`config.mk`:
```
export PLATFORM = ihp-sg13g2
export DESIGN_NAME = rr_mux_reg
export DESIGN_NICKNAME = d
export VERILOG_FILES = /design/src/rtl/rr_mux_reg.sv
export SDC_FILE = /design/constraint.sdc
export NUM_CORES = 1
export LEC_CHECK = 0
export BUFFER_PORTS_ARGS = -buffer_cell sg13g2_buf_2
export CORE_MARGIN = 20
export CORE_UTILIZATION = 40
export CTS_CLUSTER_DIAMETER = 80
export DETAILED_ROUTE_END_ITERATION = 6
export PLACE_DENSITY = 0.75
export SYNTH_ARGS = -nofsm -noshare
export SYNTH_HDL_FRONTEND = slang
export SYNTH_SLANG_ARGS = --single-unit
```
`constraint.sdc`:
```
create_clock -name clk -period 1.5 [get_ports clk]
set_input_delay 0.075 -clock clk [delete_from_list [all_inputs] [get_ports clk]]
set_output_delay 0.075 -clock clk [all_outputs]
set_load 0.02 [all_outputs]
```
`src/rtl/rr_mux_reg.sv`:
```
// Registered N-channel valid/ready multiplexer with round-robin or fixed-priority
// arbitration and a one-entry output register (one-cycle latency, full throughput).
module rr_mux_reg #(
   parameter  int unsigned WIDTH    = 32,
   parameter  int unsigned CHANNELS = 4,
   localparam int unsigned SELW     = $clog2(CHANNELS)
) (
   input  logic                      clk,
   input  logic                      reset,
   input  logic                      mode,
   input  logic [CHANNELS-1:0]       in_valid,
   input  logic [CHANNELS*WIDTH-1:0] in_data,
   output logic [CHANNELS-1:0]       in_ready,
   output logic                      out_valid,
   output logic [WIDTH-1:0]          out_data,
   output logic [SELW-1:0]           out_sel,
   input  logic                      out_ready
);

   localparam logic [SELW-1:0] LAST_IDX = SELW'(CHANNELS - 1);

   logic                out_valid_q, out_valid_d;
   logic [WIDTH-1:0]    out_data_q,  out_data_d;
   logic [SELW-1:0]     out_sel_q,   out_sel_d;
   logic [SELW-1:0]     ptr_q,       ptr_d;

   logic                can_accept;
   logic                grant_found;
   logic [SELW-1:0]     grant_idx;
   logic [SELW-1:0]     start_idx;
   logic [WIDTH-1:0]    grant_data;
   logic                xfer;

   // Two-pass priority scan: indices >= start first, then wrap to indices below start.
   always_comb begin
      grant_found = 1'b0;
      grant_idx   = '0;
      start_idx   = mode ? '0 : ptr_q;
      for (int i = 0; i < int'(CHANNELS); i++) begin
         if (!grant_found && in_valid[i] && (SELW'(i) >= start_idx)) begin
            grant_found = 1'b1;
            grant_idx   = SELW'(i);
         end
      end
      for (int i = 0; i < int'(CHANNELS); i++) begin
         if (!grant_found && in_valid[i] && (SELW'(i) < start_idx)) begin
            grant_found = 1'b1;
            grant_idx   = SELW'(i);
         end
      end
   end

   // Grant data select and one-hot ready; reset suppresses any accept.
   always_comb begin
      can_accept = !out_valid_q || out_ready;
      grant_data = '0;
      in_ready   = '0;
      for (int i = 0; i < int'(CHANNELS); i++) begin
         if (grant_idx == SELW'(i)) begin
            grant_data  = in_data[i*WIDTH +: WIDTH];
            in_ready[i] = !reset && can_accept && grant_found;
         end
      end
      xfer = |in_ready;
   end

   // Next-state for the output register and the round-robin pointer.
   always_comb begin
      out_valid_d = out_valid_q;
      out_data_d  = out_data_q;
      out_sel_d   = out_sel_q;
      ptr_d       = ptr_q;
      if (xfer) begin
         out_valid_d = 1'b1;
         out_data_d  = grant_data;
         out_sel_d   = grant_idx;
         if (!mode) begin
            ptr_d = (grant_idx == LAST_IDX) ? '0 : grant_idx + SELW'(1);
         end
      end else if (out_ready) begin
         out_valid_d = 1'b0;
      end
   end

   always_ff @(posedge clk) begin
      if (reset) begin
         out_valid_q <= 1'b0;
         out_data_q  <= '0;
         out_sel_q   <= '0;
         ptr_q       <= '0;
      end else begin
         out_valid_q <= out_valid_d;
         out_data_q  <= out_data_d;
         out_sel_q   <= out_sel_d;
         ptr_q       <= ptr_d;
      end
   end

   assign out_valid = out_valid_q;
   assign out_data  = out_data_q;
   assign out_sel   = out_sel_q;

endmodule

```
* Yosys cells after proc, flatten, opt, wreduce, memory -nomap -nowiden
Cells that the tools add are included.
** Cells by class
- $add $sub $neg :: 1
- $mul :: 0
- Divide/modulo/power cells :: 0
- $lt $le $gt $ge :: 6
- Eq/ne operators :: 3
- Shifts and indexed selects :: 0
- Multiplexer cells :: 25
- Bitwise operators :: 1
- Reductions and logical operators :: 27
** Operators with widths (count)
- $mux W32 :: 4
- $logic_and A1 B1 Y1 :: 14
- $mux W1 :: 14
- $mux W2 :: 7
- $logic_not A1 Y1 :: 8
- $eq A2 B2 Y1 const B :: 2
- $ge A1 B2 Y1 const A :: 2
- $lt A1 B2 Y1 const A :: 2
- $reduce_or A4 Y1 :: 1
- $add A2 B1 Y2 const B :: 1
- $eq A2 B1 Y1 const B :: 1
- $ge A2 B2 Y1 const A :: 1
- $logic_not A2 Y1 :: 1
- $lt A2 B2 Y1 const A :: 1
- $reduce_and A2 Y1 :: 1
- $reduce_bool A2 Y1 :: 1
- $logic_or A1 B1 Y1 :: 1
- $not A1 Y1 :: 1
** Storage, ports and cells
- Flip-flop bits (word level) :: 37
- Bits in latches :: 0
- Bits in writable memories :: 0
- Bits in read-only memories :: 0
- Memories :: 0

* Depth between registers and ports, before layout
Gate-level depths: netlist (run 1).
- Depth in word-level cells :: 32
- Mapped depth :: 8

* Worst setup path before layout (run 1)
No wires, ideal clock.
- Kind :: reg-to-reg
- Start point :: register ptr_q[0]
- End point :: register out_data_q[0] (netlist: out_data[0])
- Library setup time :: 0.129 ns
- Arrival :: 1.090 ns
- Data required time :: 1.371 ns
- Path slack :: 0.282 ns
- Stages on the path, launching flop included :: 8
- Cells stage by stage :: dfrbpq_1 > nor2b_2 > a21oi_2 > nor4_2 > buf_8 > and2_1 > a221oi_1 > o21ai_1
** On the way
- Elaborated cells between the ends (all ways) :: 52
- Classes of those cells :: order compare: 6; eq/ne: 3; mux: 22; reduce/logical: 21
** RTL lines
- start: declaration :: RTL line 25 : logic [SELW-1:0] ptr_q, ptr_d;
- start signal: assignment :: RTL line 95 : ptr_q <= ptr_d;
- $mux W2 * :: RTL line 38 : start_idx = mode ? '0 : ptr_q;
- $ge A1 B2 Y1 :: RTL line 40 : if (!grant_found && in_valid[i] && (SELW'(i) >= start_idx)) begin
- $logic_and A1 B1 Y1 :: RTL line 40
- $mux W1 :: RTL line 40
- $logic_not A1 Y1 :: RTL line 40
- $logic_and A1 B1 Y1 (2 in series) :: RTL line 40
- $mux W1 :: RTL line 40
- $logic_not A1 Y1 :: RTL line 40
- [13 not listed]
- $mux W1 :: RTL line 46 : if (!grant_found && in_valid[i] && (SELW'(i) < start_idx)) begin
- $logic_not A1 Y1 :: RTL line 46
- $logic_and A1 B1 Y1 (2 in series) :: RTL line 46
- $mux W2 / $mux W1 (equally long branches) :: RTL line 46
- $eq A2 B1 Y1 / $logic_and A1 B1 Y1 (equally long branches) :: RTL line 59, 61
- $mux W1 * :: RTL line 59 : if (grant_idx == SELW'(i)) begin
- via in_ready[1] :: RTL line 13 : output logic [CHANNELS-1:0] in_ready,
- $reduce_or A4 Y1 * :: RTL line 64 : xfer = |in_ready;
- end signal: assignment :: RTL line 93 : out_data_q <= out_data_d;
- end: declaration :: RTL line 23 : logic [WIDTH-1:0] out_data_q, out_data_d;
The timed path passes the listed nets; every way through them passes the cells marked *.
A chain may end at the register's enable or synchronous reset.

* Final worst setup path (run 1)
- Start point :: register ptr_q[1]
- End point :: output in_ready[2]
** On the way
- Cells in the longest elaborated chain, start to end :: 29
- Elaborated cells between the ends (all ways) :: 41
- Classes of those cells :: order compare: 6; eq/ne: 1; mux: 15; reduce/logical: 19
** RTL lines (RTL line)
- $mux W2 * :: 38
- $ge A1 B2 Y1 :: 40
- $logic_and A1 B1 Y1 :: 40
- $mux W1 :: 40
- $logic_not A1 Y1 :: 40
- $logic_and A1 B1 Y1 (2 in series) :: 40
- $mux W1 :: 40
- $logic_not A1 Y1 :: 40
- [10 not listed]
- $logic_not A1 Y1 :: 46
- $logic_and A1 B1 Y1 (2 in series) :: 46
- $mux W1 :: 46
- $logic_not A1 Y1 :: 46
- $logic_and A1 B1 Y1 (2 in series) :: 46
- $mux W2 / $mux W1 (equally long branches) :: 46
- $eq A2 B2 Y1 / $logic_and A1 B1 Y1 (equally long branches) :: 59, 61
- $mux W1 * :: 59
- end: declaration :: 13
Mark *: on every way between the ends. The rest lies on a longest branch, timed or not.

==> results of run 1 <==
==> logic make-up after synthesis <==
logic type	Yosys count	share of synthesized area, %
buffers and inverters	28	6.44
flip-flops	37	46.0
AND/OR/NAND/NOR	66	16.1
AO/OA/AOI/OAI	108	31.3
other	1	0.184
==> power groups by stage <==
stage | clock network (uW) | registers, uW | logic, uW
after floorplan | 0 | 1580 | 185
after detailed placement | 0 | 1530 | 512
after global placement | 0 | 1520 | 505
final | 455 | 1510 | 518
after CTS | 475 | 1510 | 514
after global routing | 512 | 1520 | 563
==> worst max-delay path: stages (launching register included) <==
cell and delay (ns):
sg13g2_dfrbpq_1 0.23, sg13g2_nor2b_2 0.15, sg13g2_a22oi_1 0.11, sg13g2_a21oi_2 0.12, sg13g2_nor2b_2 0.14, sg13g2_buf_2 0.11
sg13g2_buf_1 0.12, sg13g2_buf_2 0.12
==> routing by layer <==
metal,vias up,share of wire (%),track usage [%]
Metal1,1385,-,-
Metal2,1169,52,24.4
Metal3,96,43,14.0
Metal4,0,4.2,0.192
Metal5,-,0,0
==> final cells by class <==
class                   count  area [sq um]  share of cell area [%]
tie cells                  37           269                    4.46
flip-flops and latches     37          1810                    30.1
multi-input cells         174          1880                    31.3
repair buffers            208          1870                    31.0
clock inverters             3          16.3                   0.271
clock buffers               9           131                    2.17
inverters                   7          38.1                   0.633
==> placed cells by master, fill, tap and decap left out, types with 3 or more instances in the layout <==
| cell | synthesis | final |
|---|---|---|
| sg13g2_a221oi_1 | 33 | 33 |
| sg13g2_a21oi_2 | 2 | 3 |
| sg13g2_and2_1 | 30 | 30 |
| sg13g2_tiehi | 1 | 37 |
| sg13g2_dfrbpq_1 | 37 | 37 |
| sg13g2_buf_1 | 10 | 19 |
| sg13g2_nor2_1 | 6 | 6 |
| sg13g2_buf_2 | 8 | 188 |
| sg13g2_nand2b_1 | 5 | 5 |
| sg13g2_a21oi_1 | 5 | 4 |
| sg13g2_a22oi_1 | 32 | 32 |
| sg13g2_buf_4 | 0 | 9 |
| sg13g2_nor2b_1 | 6 | 4 |
| sg13g2_nor2b_2 | 1 | 3 |
| sg13g2_inv_1 | 7 | 10 |
| sg13g2_o21ai_1 | 34 | 34 |
| sg13g2_nor3_1 | 5 | 5 |
==> Yosys cell counts, drive strengths merged <==
cell and n:
a21o 2, a21oi 7, a221oi 33, a22oi 32
and2 30, buf 21, dfrbpq 37, inv 7
nand2 2, nand2b 6, nand3 1, nand3b 1
nor2 7, nor2b 7, nor3 6, nor4 4
o21ai 34, or2 2, tiehi 1
==> worst max path at each step <==
| stage | to | slack, ns | cells past startpoint |
|---|---|---|---|
| after global routing | in_ready[3] | -0.03 | 6 |
| after detailed placement | out_data[27] | 0.09 | 7 |
| final | in_ready[2] | 0.09 | 7 |
| after CTS | in_ready[2] | 0.01 | 7 |
| after floorplan | out_data[0] | 0.28 | 7 |
| after global placement | out_data[18] | 0.15 | 7 |
==> flip-flops by register name (all words and copies together), names as in the netlist <==
signal and cells:
out_data 32, out_sel 2, out_valid 1, ptr_q 2
==> per-stage QoR <==
step                      utilization, %  hold WS, ns
after floorplan                        -        0.181
after global placement              62.5        0.249
after detailed placement            62.5        0.256
after CTS                           64.1       0.0115
after global routing                64.4      0.00751
final                               64.4       0.0246
==> repair_timing <==
item,in CTS,in global routing
endpoints found under the setup margin,2,25
setup buffers,0,1
gates resized for setup,1,9
pin swaps,0,1
hold buffers,0,0
==> results.sh, run 1 <==
export IMPL_run_status="finished, final reports clean"
export IMPL_die_h_microns=139
export IMPL_setup_worst_path_end_class="primary output"
export IMPL_power_switching_uw=540
export IMPL_count_of_unresolved_drc_violations_after_routing=0
export IMPL_post_drt_via_cell_ratio=5.58
export IMPL_synth_top_cell_by_area="sg13g2_dfrbpq_1"
export IMPL_hp_class="primary input to register"
export IMPL_min_delay_path_depth=3
export IMPL_min_period_ns=1.41
export IMPL_synth_area_leaders="sg13g2_dfrbpq_1 (46%), sg13g2_a221oi_1 (12%), sg13g2_a22oi_1 (8.8%)"
export IMPL_maxSlewHeadroom_pct=88.3
export IMPL_first_global_vias=2726
export IMPL_chipWidth_microns=139
export IMPL_well_tap_count=0
export IMPL_min_delay_worst_endpoint="out_data[14]"
export IMPL_floorplan_die_area_sq_mm=0.0194
export IMPL_dr_wl_metal3_microns=5880
export IMPL_cts_reportedPaths_clkPinSlew_ns=0.05
export IMPL_final_setup_skew_ns=0.00742
export IMPL_crit_reg2reg_launch="ptr_q[0]"
export IMPL_timing_critical_path_from="ptr_q[1]"
export IMPL_pin_count=175
export IMPL_placed_cells=462
export IMPL_netlist_area_leader_share_pct=46.0
export IMPL_timing_critical_path_fanout_max=5
export IMPL_hold_viol_final=0
export IMPL_fraction_of_power_spent_switching_nets_pct=21.7
export IMPL_pre_cts_ws_ns=0.0939
export IMPL_slew_viol_final=0
export IMPL_r2r_worst_path_cells=8
export IMPL_floorplan_initialDensity_pct=42.2
export IMPL_hpwl_dp_microns=11500
export IMPL_total_power_uw=2490
export IMPL_dr_pass1_iters=4
export IMPL_layout_cell_area_non_filler_sq_mm=0.00602
export IMPL_vdd_drop_max_mv=6.39
export IMPL_grt_start_max_net_pins=9
export IMPL_total_global_routing_track_utilization_pct=9.33
export IMPL_critical_path_class="register to primary output"
export IMPL_root_buffer="sg13g2_buf_4"
export IMPL_flow_area_growth_from_synthesis_pct=52.5
export IMPL_detailroute_wirelength_metal4_microns=561
export IMPL_io_buffers=174
export IMPL_leakagePower_uw=0.242
export IMPL_worst_min_path_start="in_data[78]"
export IMPL_routabilityCongestion=0.608
export IMPL_layout_cells_non_filler=475
export IMPL_synth_seq_cells=37
export IMPL_diodes=0
export IMPL_layout_drive_gt1_share_pct=44.0
export IMPL_vias=2650
export IMPL_h_tree_level_count=3
export IMPL_cts_inserted_buffers=9
export IMPL_worst_ep_required_time_ns=1.42
export IMPL_p_comb_share_pct=20.8
export IMPL_fin_setup_tns_ns=0
export IMPL_nets=610
export IMPL_number_of_antenna_violations_at_the_first_check_in_global_routing=0
export IMPL_routedWlPerCell_microns=28.5
export IMPL_setup_viol=0
export IMPL_drt_metal2_wl_microns=7080
export IMPL_cts_buffer_depth=2
export IMPL_globalRouteOverflowTotal=0
export IMPL_postLayoutSetupSlackWorst_ns=0.0882
export IMPL_pwr_density_cell_mw_per_mm2=413
export IMPL_tritoncts_clock_tree="built"
export IMPL_r2r_end="out_data[26]"
export IMPL_ys_types=27
export IMPL_clock_sinks=37
export IMPL_postRouteWirelength_microns=13500
export IMPL_timing_final_crit_share_pct=94.1
export IMPL_pins_over_their_fanout_limit=0
export IMPL_core_sq_mm=0.00934
export IMPL_critPathArrivalTime_ns=1.34
export IMPL_route_antenna_remaining_nets=0
export IMPL_average_footprint_of_a_synthesized_cell_sq_um=16.4
export IMPL_setup_worst_path_start_class="register"
export IMPL_drt_iter0_markers=195
export IMPL_netlist_area_sq_mm=0.00394
export IMPL_internal_power_uw=1950
export IMPL_placed_area_sq_mm=0.00584
export IMPL_seq_power_share_pct=60.9
export IMPL_synth_cells=240
export IMPL_r2r_slack_ns=0.09
export IMPL_grt_pass1_wl_microns=19800
export IMPL_clock_network_power_share_pct=18.3
export IMPL_timing_max_cap_violations=0
export IMPL_clk_latency_ns=0.22
export IMPL_yosys_warnings=1
export IMPL_fillCellCount=517
export IMPL_setup_repair_after_global_routing_missed_its_margin="true"
export IMPL_tightestPinTransition_ns=0.292
export IMPL_synth_seq_area_share_pct=46.0
export IMPL_std_cell_rows=25
export IMPL_clock_fmax_mhz=708
No activity file was read; power rests on OpenSTA's default activity.
==> inputs of run 2 (changes only) <==
--- a/config.mk
+++ b/config.mk
@@ -5,12 +5,13 @@
 export SDC_FILE = /design/constraint.sdc
 export NUM_CORES = 1
 export LEC_CHECK = 0
+export ABC_AREA = 1
 export BUFFER_PORTS_ARGS = -buffer_cell sg13g2_buf_2
 export CORE_MARGIN = 20
 export CORE_UTILIZATION = 40
 export CTS_CLUSTER_DIAMETER = 80
 export DETAILED_ROUTE_END_ITERATION = 6
-export PLACE_DENSITY = 0.75
+export PLACE_DENSITY = 0.69
 export SYNTH_ARGS = -nofsm -noshare
 export SYNTH_HDL_FRONTEND = slang
 export SYNTH_SLANG_ARGS = --single-unit
==> results.sh, run 2 <==
export IMPL_layout_cells_most_common_list="sg13g2_buf_2 (180), sg13g2_nand2_1 (138), sg13g2_nand3_1 (59)"
export IMPL_routabilityCongestion=0.621
export IMPL_synth_cells_most_frequent="sg13g2_nand2_1 (152), sg13g2_nor2_1 (66), sg13g2_nand3_1 (59)"
export IMPL_drt_iter0_markers=206
export IMPL_die_h_microns=152
export IMPL_synth_cells=438
export IMPL_well_tap_count=0
export IMPL_fillCellCount=721
export IMPL_critPathArrivalTime_ns=1.43
export IMPL_total_global_routing_track_utilization_pct=9.20
export IMPL_postLayoutSetupSlackWorst_ns=-0.0000128
export IMPL_grt_metal2_usage_pct=24.5
export IMPL_setup_repair_after_global_routing_missed_its_margin="true"
export IMPL_first_global_vias=3454
export IMPL_crit_reg2reg_launch="ptr_q[1]"
export IMPL_count_of_unresolved_drc_violations_after_routing=0
export IMPL_netlist_area_leader_share_pct=35.8
export IMPL_tritoncts_clock_tree="built"
export IMPL_floorplan_initialDensity_pct=41.3
export IMPL_netlist_area_sq_mm=0.00506
export IMPL_run_status="complete, but fails checks"
export IMPL_grt_start_max_net_pins=9
export IMPL_min_period_ns=1.50
export IMPL_floorplan_die_area_sq_mm=0.0232
export IMPL_final_common_cell="sg13g2_buf_2"
export IMPL_vias=3439
export IMPL_pins_over_their_fanout_limit=0
export IMPL_grt_pass1_wl_microns=23800
export IMPL_synth_top_cell_by_area="sg13g2_dfrbpq_1"
export IMPL_cts_reportedPaths_clkPinSlew_ns=0.05
export IMPL_globalRoutemetal3Util_pct=13.4
export IMPL_r2r_slack_ns=-0.00001
export IMPL_synth_most_common_cell="sg13g2_nand2_1"
export IMPL_setup_worst_path_end_class="primary output"
export IMPL_flow_area_growth_from_synthesis_pct=56.7
export IMPL_min_delay_path_depth=3
export IMPL_pre_cts_ws_ns=-0.0731
export IMPL_globalRouteOverflowTotal=0
export IMPL_cts_buffer_depth=2
export IMPL_io_buffers=174
export IMPL_synth_seq_area_share_pct=35.8
export IMPL_post_cts_hold_buffer_count=0
export IMPL_chipWidth_microns=152
export IMPL_timing_critical_path_fanout_max=5
export IMPL_min_delay_worst_endpoint="out_data[11]"
export IMPL_clk_latency_ns=0.23
export IMPL_pin_count=175
export IMPL_setup_viol=1
export IMPL_postSynth_topFlopCell="sg13g2_dfrbpq_1"
export IMPL_dr_pass1_iters=4
export IMPL_synth_area_leaders="sg13g2_dfrbpq_1 (36%), sg13g2_nand2_1 (22%), sg13g2_nand3_1 (11%)"
export IMPL_core_sq_mm=0.0123
export IMPL_globalRoute_busiestLayer="Metal2"
export IMPL_largest_register_ffs=32
export IMPL_hp_class="primary input to register"
export IMPL_post_drt_via_cell_ratio=4.87
export IMPL_h_tree_level_count=3
export IMPL_hold_viol_final=0
export IMPL_r2r_worst_path_cells=14
export IMPL_detailroute_wirelength_metal4_microns=462
export IMPL_timing_final_crit_share_pct=100
export IMPL_nets=841
export IMPL_slew_viol_final=0
export IMPL_dr_wl_metal3_microns=6530
export IMPL_grt_util_metal4_pct=0.236
export IMPL_clock_fmax_mhz=667
export IMPL_setup_worst_path_start_class="register"
export IMPL_failed_checks="negative setup slack"
export IMPL_postRouteWirelength_microns=16400
export IMPL_drt_metal2_wl_microns=9400
export IMPL_layout_drive_gt1_share_pct=36.1
export IMPL_clock_sinks=37
export IMPL_timing_max_cap_violations=0
export IMPL_number_of_antenna_violations_at_the_first_check_in_global_routing=0
export IMPL_leakagePower_uw=0.316
export IMPL_root_buffer="sg13g2_buf_4"
export IMPL_yosys_warnings=1
export IMPL_ys_types=20
export IMPL_tightestPinTransition_ns=0.183
export IMPL_std_cell_rows=29
export IMPL_maxSlewHeadroom_pct=92.7
export IMPL_pwr_density_cell_mw_per_mm2=334
export IMPL_route_antenna_remaining_nets=0
export IMPL_hpwl_dp_microns=13500
export IMPL_vdd_drop_max_mv=7.74
export IMPL_critical_path_class="register to primary output"
export IMPL_total_power_uw=2650
export IMPL_r2r_end="out_data[25]"
export IMPL_final_setup_skew_ns=0.00586
export IMPL_worst_ep_required_time_ns=1.42
export IMPL_routedWlPerCell_microns=23.2
export IMPL_worst_min_path_start="in_data[11]"
export IMPL_synth_seq_cells=37
export IMPL_diodes=0
export IMPL_average_footprint_of_a_synthesized_cell_sq_um=11.5
export IMPL_cts_inserted_buffers=9
run 2: changes by cell type in the layout (fill, tap and decap cells not counted), moves of 10 or more:
cell / change
sg13g2_buf_8: +12
sg13g2_nand3_1: +58
sg13g2_nand2b_1: +22
sg13g2_a22oi_1: -32
sg13g2_nor2_1: +49
sg13g2_and2_1: -30
sg13g2_nor2b_1: +23
sg13g2_o21ai_1: -30
sg13g2_nand2_2: +18
sg13g2_buf_1: +21
sg13g2_nand2_1: +136
sg13g2_nor2_2: +10
sg13g2_a221oi_1: -33
run 2: per-layer routing:
metal	part of all wire, %	vias to the layer above
Metal1	-	1900
Metal2	57	1453
Metal3	40	84
Metal4	2.8	2
Metal5	0.043	-
run 2: how the worst max path moves through the flow:
stage | from | end | slack [ns] | depth (start not counted)
3_3_place_gp | ptr_q[0] | out_data[25] | -0.01 | 14
3_5_place_dp | ptr_q[0] | out_data[25] | -0.07 | 14
4_1_cts | ptr_q[1] | in_ready[3] | -0.001 | 10
6_report | ptr_q[1] | in_ready[2] | -0.00001 | 10
2_1_floorplan | ptr_q[1] | out_sel[1] | 0.15 | 12
5_1_grt | ptr_q[1] | out_data[19] | -0.14 | 11
run 2: worst max-delay path, cell delays in order (launching register included):
cell and delay [ns]:
sg13g2_dfrbpq_2 0.20, sg13g2_nand2_2 0.06, sg13g2_o21ai_1 0.14, sg13g2_nand3_1 0.20
sg13g2_nor3_2 0.15, sg13g2_nor2b_2 0.10, sg13g2_buf_1 0.09, sg13g2_nand2_2 0.05
sg13g2_inv_4 0.05, sg13g2_buf_8 0.08, sg13g2_buf_8 0.07
run 2: power breakdown:
group	internal, uW	switching, uW
combinational	368	341
clock	226	255
sequential	1430	24.9
run 2: through the flow:
stage	area [sq um]	util, %	setup TNS (ns)	std cells	hold WS (ns)
global placement	7070	57.6	-0.0166	671	0.259
finish	7930	64.7	-0.0000128	706	0.0224
global route	7930	64.7	-3.67	706	0.00339
detailed placement	7070	57.6	-0.368	671	0.264
floorplan	5320	-	0	474	0.189
CTS	7310	59.6	-0.00124	687	0.0159
run 2: repair_timing:
action	4_1_cts	5_1_grt
pin swaps	1	15
setup buffers	4	21
endpoints found under the setup margin	27	35
resized for setup	15	69
run 2: logic make-up (layout without fill, tap and decap cells):
group | count (synthesis) | in the layout | synth area share (%)
other | 1 | 37 | 0.143
AND/OR/NAND/NOR | 345 | 345 | 54.4
flip-flops | 37 | 37 | 35.8
AO/OA/AOI/OAI | 16 | 16 | 2.87
buffers and inverters | 39 | 271 | 6.74
run 2: final cells by class:
cell class	instances	area [sq um]	share of cell area, %
multi-input cells	361	3000	37.9
clock buffers	9	131	1.65
clock inverters	3	16.3	0.206
repair buffers	246	2600	32.8
inverters	13	88.9	1.12
tie cells	37	269	3.39
flip-flops and latches	37	1820	22.9
==> inputs of run 3 (changes only) <==
==> config.mk (replaced) <==
export PLATFORM = ihp-sg13g2
export DESIGN_NAME = rr_mux_reg
export DESIGN_NICKNAME = d
export VERILOG_FILES = /design/src/rtl/rr_mux_reg.sv
export SDC_FILE = /design/constraint.sdc
export NUM_CORES = 1
export LEC_CHECK = 0
export BUFFER_PORTS_ARGS = -buffer_cell sg13g2_buf_2
export CORE_MARGIN = 20
export CORE_UTILIZATION = 25
export CTS_CLUSTER_DIAMETER = 80
export DETAILED_ROUTE_END_ITERATION = 6
export PLACE_DENSITY = 0.5
export SYNTH_ARGS = -nofsm -noshare
export SYNTH_HDL_FRONTEND = slang
export SYNTH_SLANG_ARGS = --single-unit
==> results.sh, run 3 (synthesis results as in run 1) <==
export IMPL_run_status="finished, final reports clean"
export IMPL_globalRouteOverflowTotal=0
export IMPL_grt_start_max_net_pins=9
export IMPL_std_cell_rows=32
export IMPL_critical_path_class="primary input to register"
export IMPL_hold_ws_ns=0.0403
export IMPL_vias=2491
export IMPL_core_sq_mm=0.0152
export IMPL_postRouteWirelength_microns=13800
export IMPL_cts_buffer_depth=2
export IMPL_nets=614
export IMPL_tritoncts_clock_tree="built"
export IMPL_timing_max_cap_violations=0
export IMPL_clk_latency_ns=0.23
export IMPL_clock_fmax_mhz=716
export IMPL_route_antenna_remaining_nets=0
export IMPL_vdd_drop_max_mv=6.40
export IMPL_timing_final_crit_share_pct=93.1
export IMPL_final_setup_skew_ns=0.00533
export IMPL_total_global_routing_track_utilization_pct=6.63
export IMPL_clock_sinks=37
export IMPL_floorplan_die_area_sq_mm=0.0274
export IMPL_setup_worst_path_end_class="register"
export IMPL_floorplan_initialDensity_pct=26.0
export IMPL_flow_area_growth_from_synthesis_pct=54.5
export IMPL_reg_area_sq_mm=0.00181
export IMPL_tightestPinTransition_ns=0.324
export IMPL_routabilityCongestion=0.600
export IMPL_dr_pass1_iters=4
export IMPL_setup_worst_path_start_class="primary input"
export IMPL_well_tap_count=0
export IMPL_root_buffer="sg13g2_buf_4"
export IMPL_hp_class="primary input to register"
export IMPL_post_drt_via_cell_ratio=5.20
export IMPL_layout_drive_gt1_share_pct=43.8
export IMPL_routedWlPerCell_microns=28.9
export IMPL_pin_count=175
export IMPL_die_h_microns=166
export IMPL_chipWidth_microns=166
export IMPL_maxSlewHeadroom_pct=87.1
export IMPL_h_tree_level_count=3
export IMPL_setup_repair_after_global_routing_missed_its_margin="false"
export IMPL_drt_iter0_markers=115
export IMPL_count_of_unresolved_drc_violations_after_routing=0
export IMPL_hold_viol_final=0
export IMPL_finish_utilization_pct=40.2
export IMPL_first_global_vias=2799
export IMPL_grt_pass1_wl_microns=19900
export IMPL_multi_input_comb_area_sq_mm=0.00188
export IMPL_leakagePower_uw=0.590
export IMPL_layout_cells_most_common_list="sg13g2_buf_2 (185), sg13g2_tiehi (37), sg13g2_dfrbpq_1 (36)"
export IMPL_number_of_antenna_violations_at_the_first_check_in_global_routing=0
export IMPL_hpwl_dp_microns=11800
export IMPL_final_common_cell="sg13g2_buf_2"
export IMPL_timing_critical_path_fanout_max=8
export IMPL_io_buffers=174
export IMPL_diodes=0
export IMPL_fillCellCount=1016
export IMPL_postCtsSetupRepairBufs=0
export IMPL_cts_inserted_buffers=9
export IMPL_worst_ep_required_time_ns=1.59
export IMPL_setup_viol=0
export IMPL_pwr_density_cell_mw_per_mm2=409
export IMPL_critPathArrivalTime_ns=1.49
export IMPL_largest_register_ffs=32
export IMPL_slew_viol_final=0
export IMPL_min_period_ns=1.40
export IMPL_fin_setup_tns_ns=0
export IMPL_total_power_uw=2490
export IMPL_pins_over_their_fanout_limit=0
export IMPL_cts_reportedPaths_clkPinSlew_ns=0.04
[run 3: cell types whose count changed in the layout (fill, tap and decap cells not counted), sizes merged, moves of 4 or more]
| cell | previous run | this run |
|---|---|---|
| a21oi | 12 | 7 |
| a221oi | 0 | 33 |
| a22oi | 0 | 32 |
| and2 | 0 | 30 |
| buf | 255 | 218 |
| inv | 16 | 10 |
| nand2 | 156 | 2 |
| nand2b | 27 | 6 |
| nand3 | 59 | 1 |
| nor2 | 66 | 7 |
| nor2b | 31 | 7 |
| nor4 | 0 | 4 |
| o21ai | 4 | 34 |
[run 3: worst paths after layout]
check	from	end	slack, ns	cells past startpoint
worst min-delay path	in_data[28]	out_data[28]	0.04	3
worst min register to register	out_sel[0]	out_sel[0]	0.31	2
worst max-delay path	reset	out_data[20]	0.10	9
worst max register to register	ptr_q[0]	out_data[20]	0.14	8
[run 3: final cells by class]
class / instances / share of cell area (%)
Clock buffer: 9 / 2.14
Clock inverter: 3 / 0.268
Inverter: 7 / 0.625
Multi-Input combinational cell: 174 / 30.8
Sequential cell: 37 / 29.8
Tie cell: 37 / 4.41
Timing Repair Buffer: 212 / 32.0
[run 3: through the flow]
stage | instance area (sq um) | cells | setup slack, ns
floorplan | 4210 | 276 | 0.282
global placement | 5870 | 464 | 0.145
detailed placement | 5870 | 464 | 0.0726
CTS | 6030 | 476 | 0.00767
global route | 6090 | 479 | 0.00284
finish | 6090 | 479 | 0.103
[run 3: power breakdown]
part           total, uW  internal [uW]  switching (uW)
logic                519            251             268
registers           1510           1470            39.1
clock network        461            226             235
total               2490           1950             542
[run 3: repair_timing]
item / CTS / global route
resized for setup: 2 / 5
pin swaps: 0 / 1
hold buffers: 0 / 3
endpoints found under the hold margin: 0 / 3
setup endpoints to repair: 1 / 3
[run 3: layer usage]
| metal | vias up | part of all wire [%] | wire (microns) | track usage, % |
|---|---|---|---|---|
| Metal1 | 1393 | - | - | - |
| Metal2 | 1074 | 51 | 7020 | 15.0 |
| Metal3 | 24 | 49 | 6710 | 11.8 |
| Metal4 | 0 | 0.68 | 94 | 0 |
| Metal5 | - | 0 | 0 | 0 |
[run 3: critical path: stages]
cell,delay (ns)
sg13g2_dlygate4sd3_1,0.36
sg13g2_buf_2,0.11
sg13g2_nand2b_2,0.17
sg13g2_or2_1,0.16
sg13g2_nor4_2,0.14
sg13g2_buf_2,0.16
sg13g2_buf_1,0.18
sg13g2_a22oi_1,0.09
sg13g2_o21ai_1,0.05
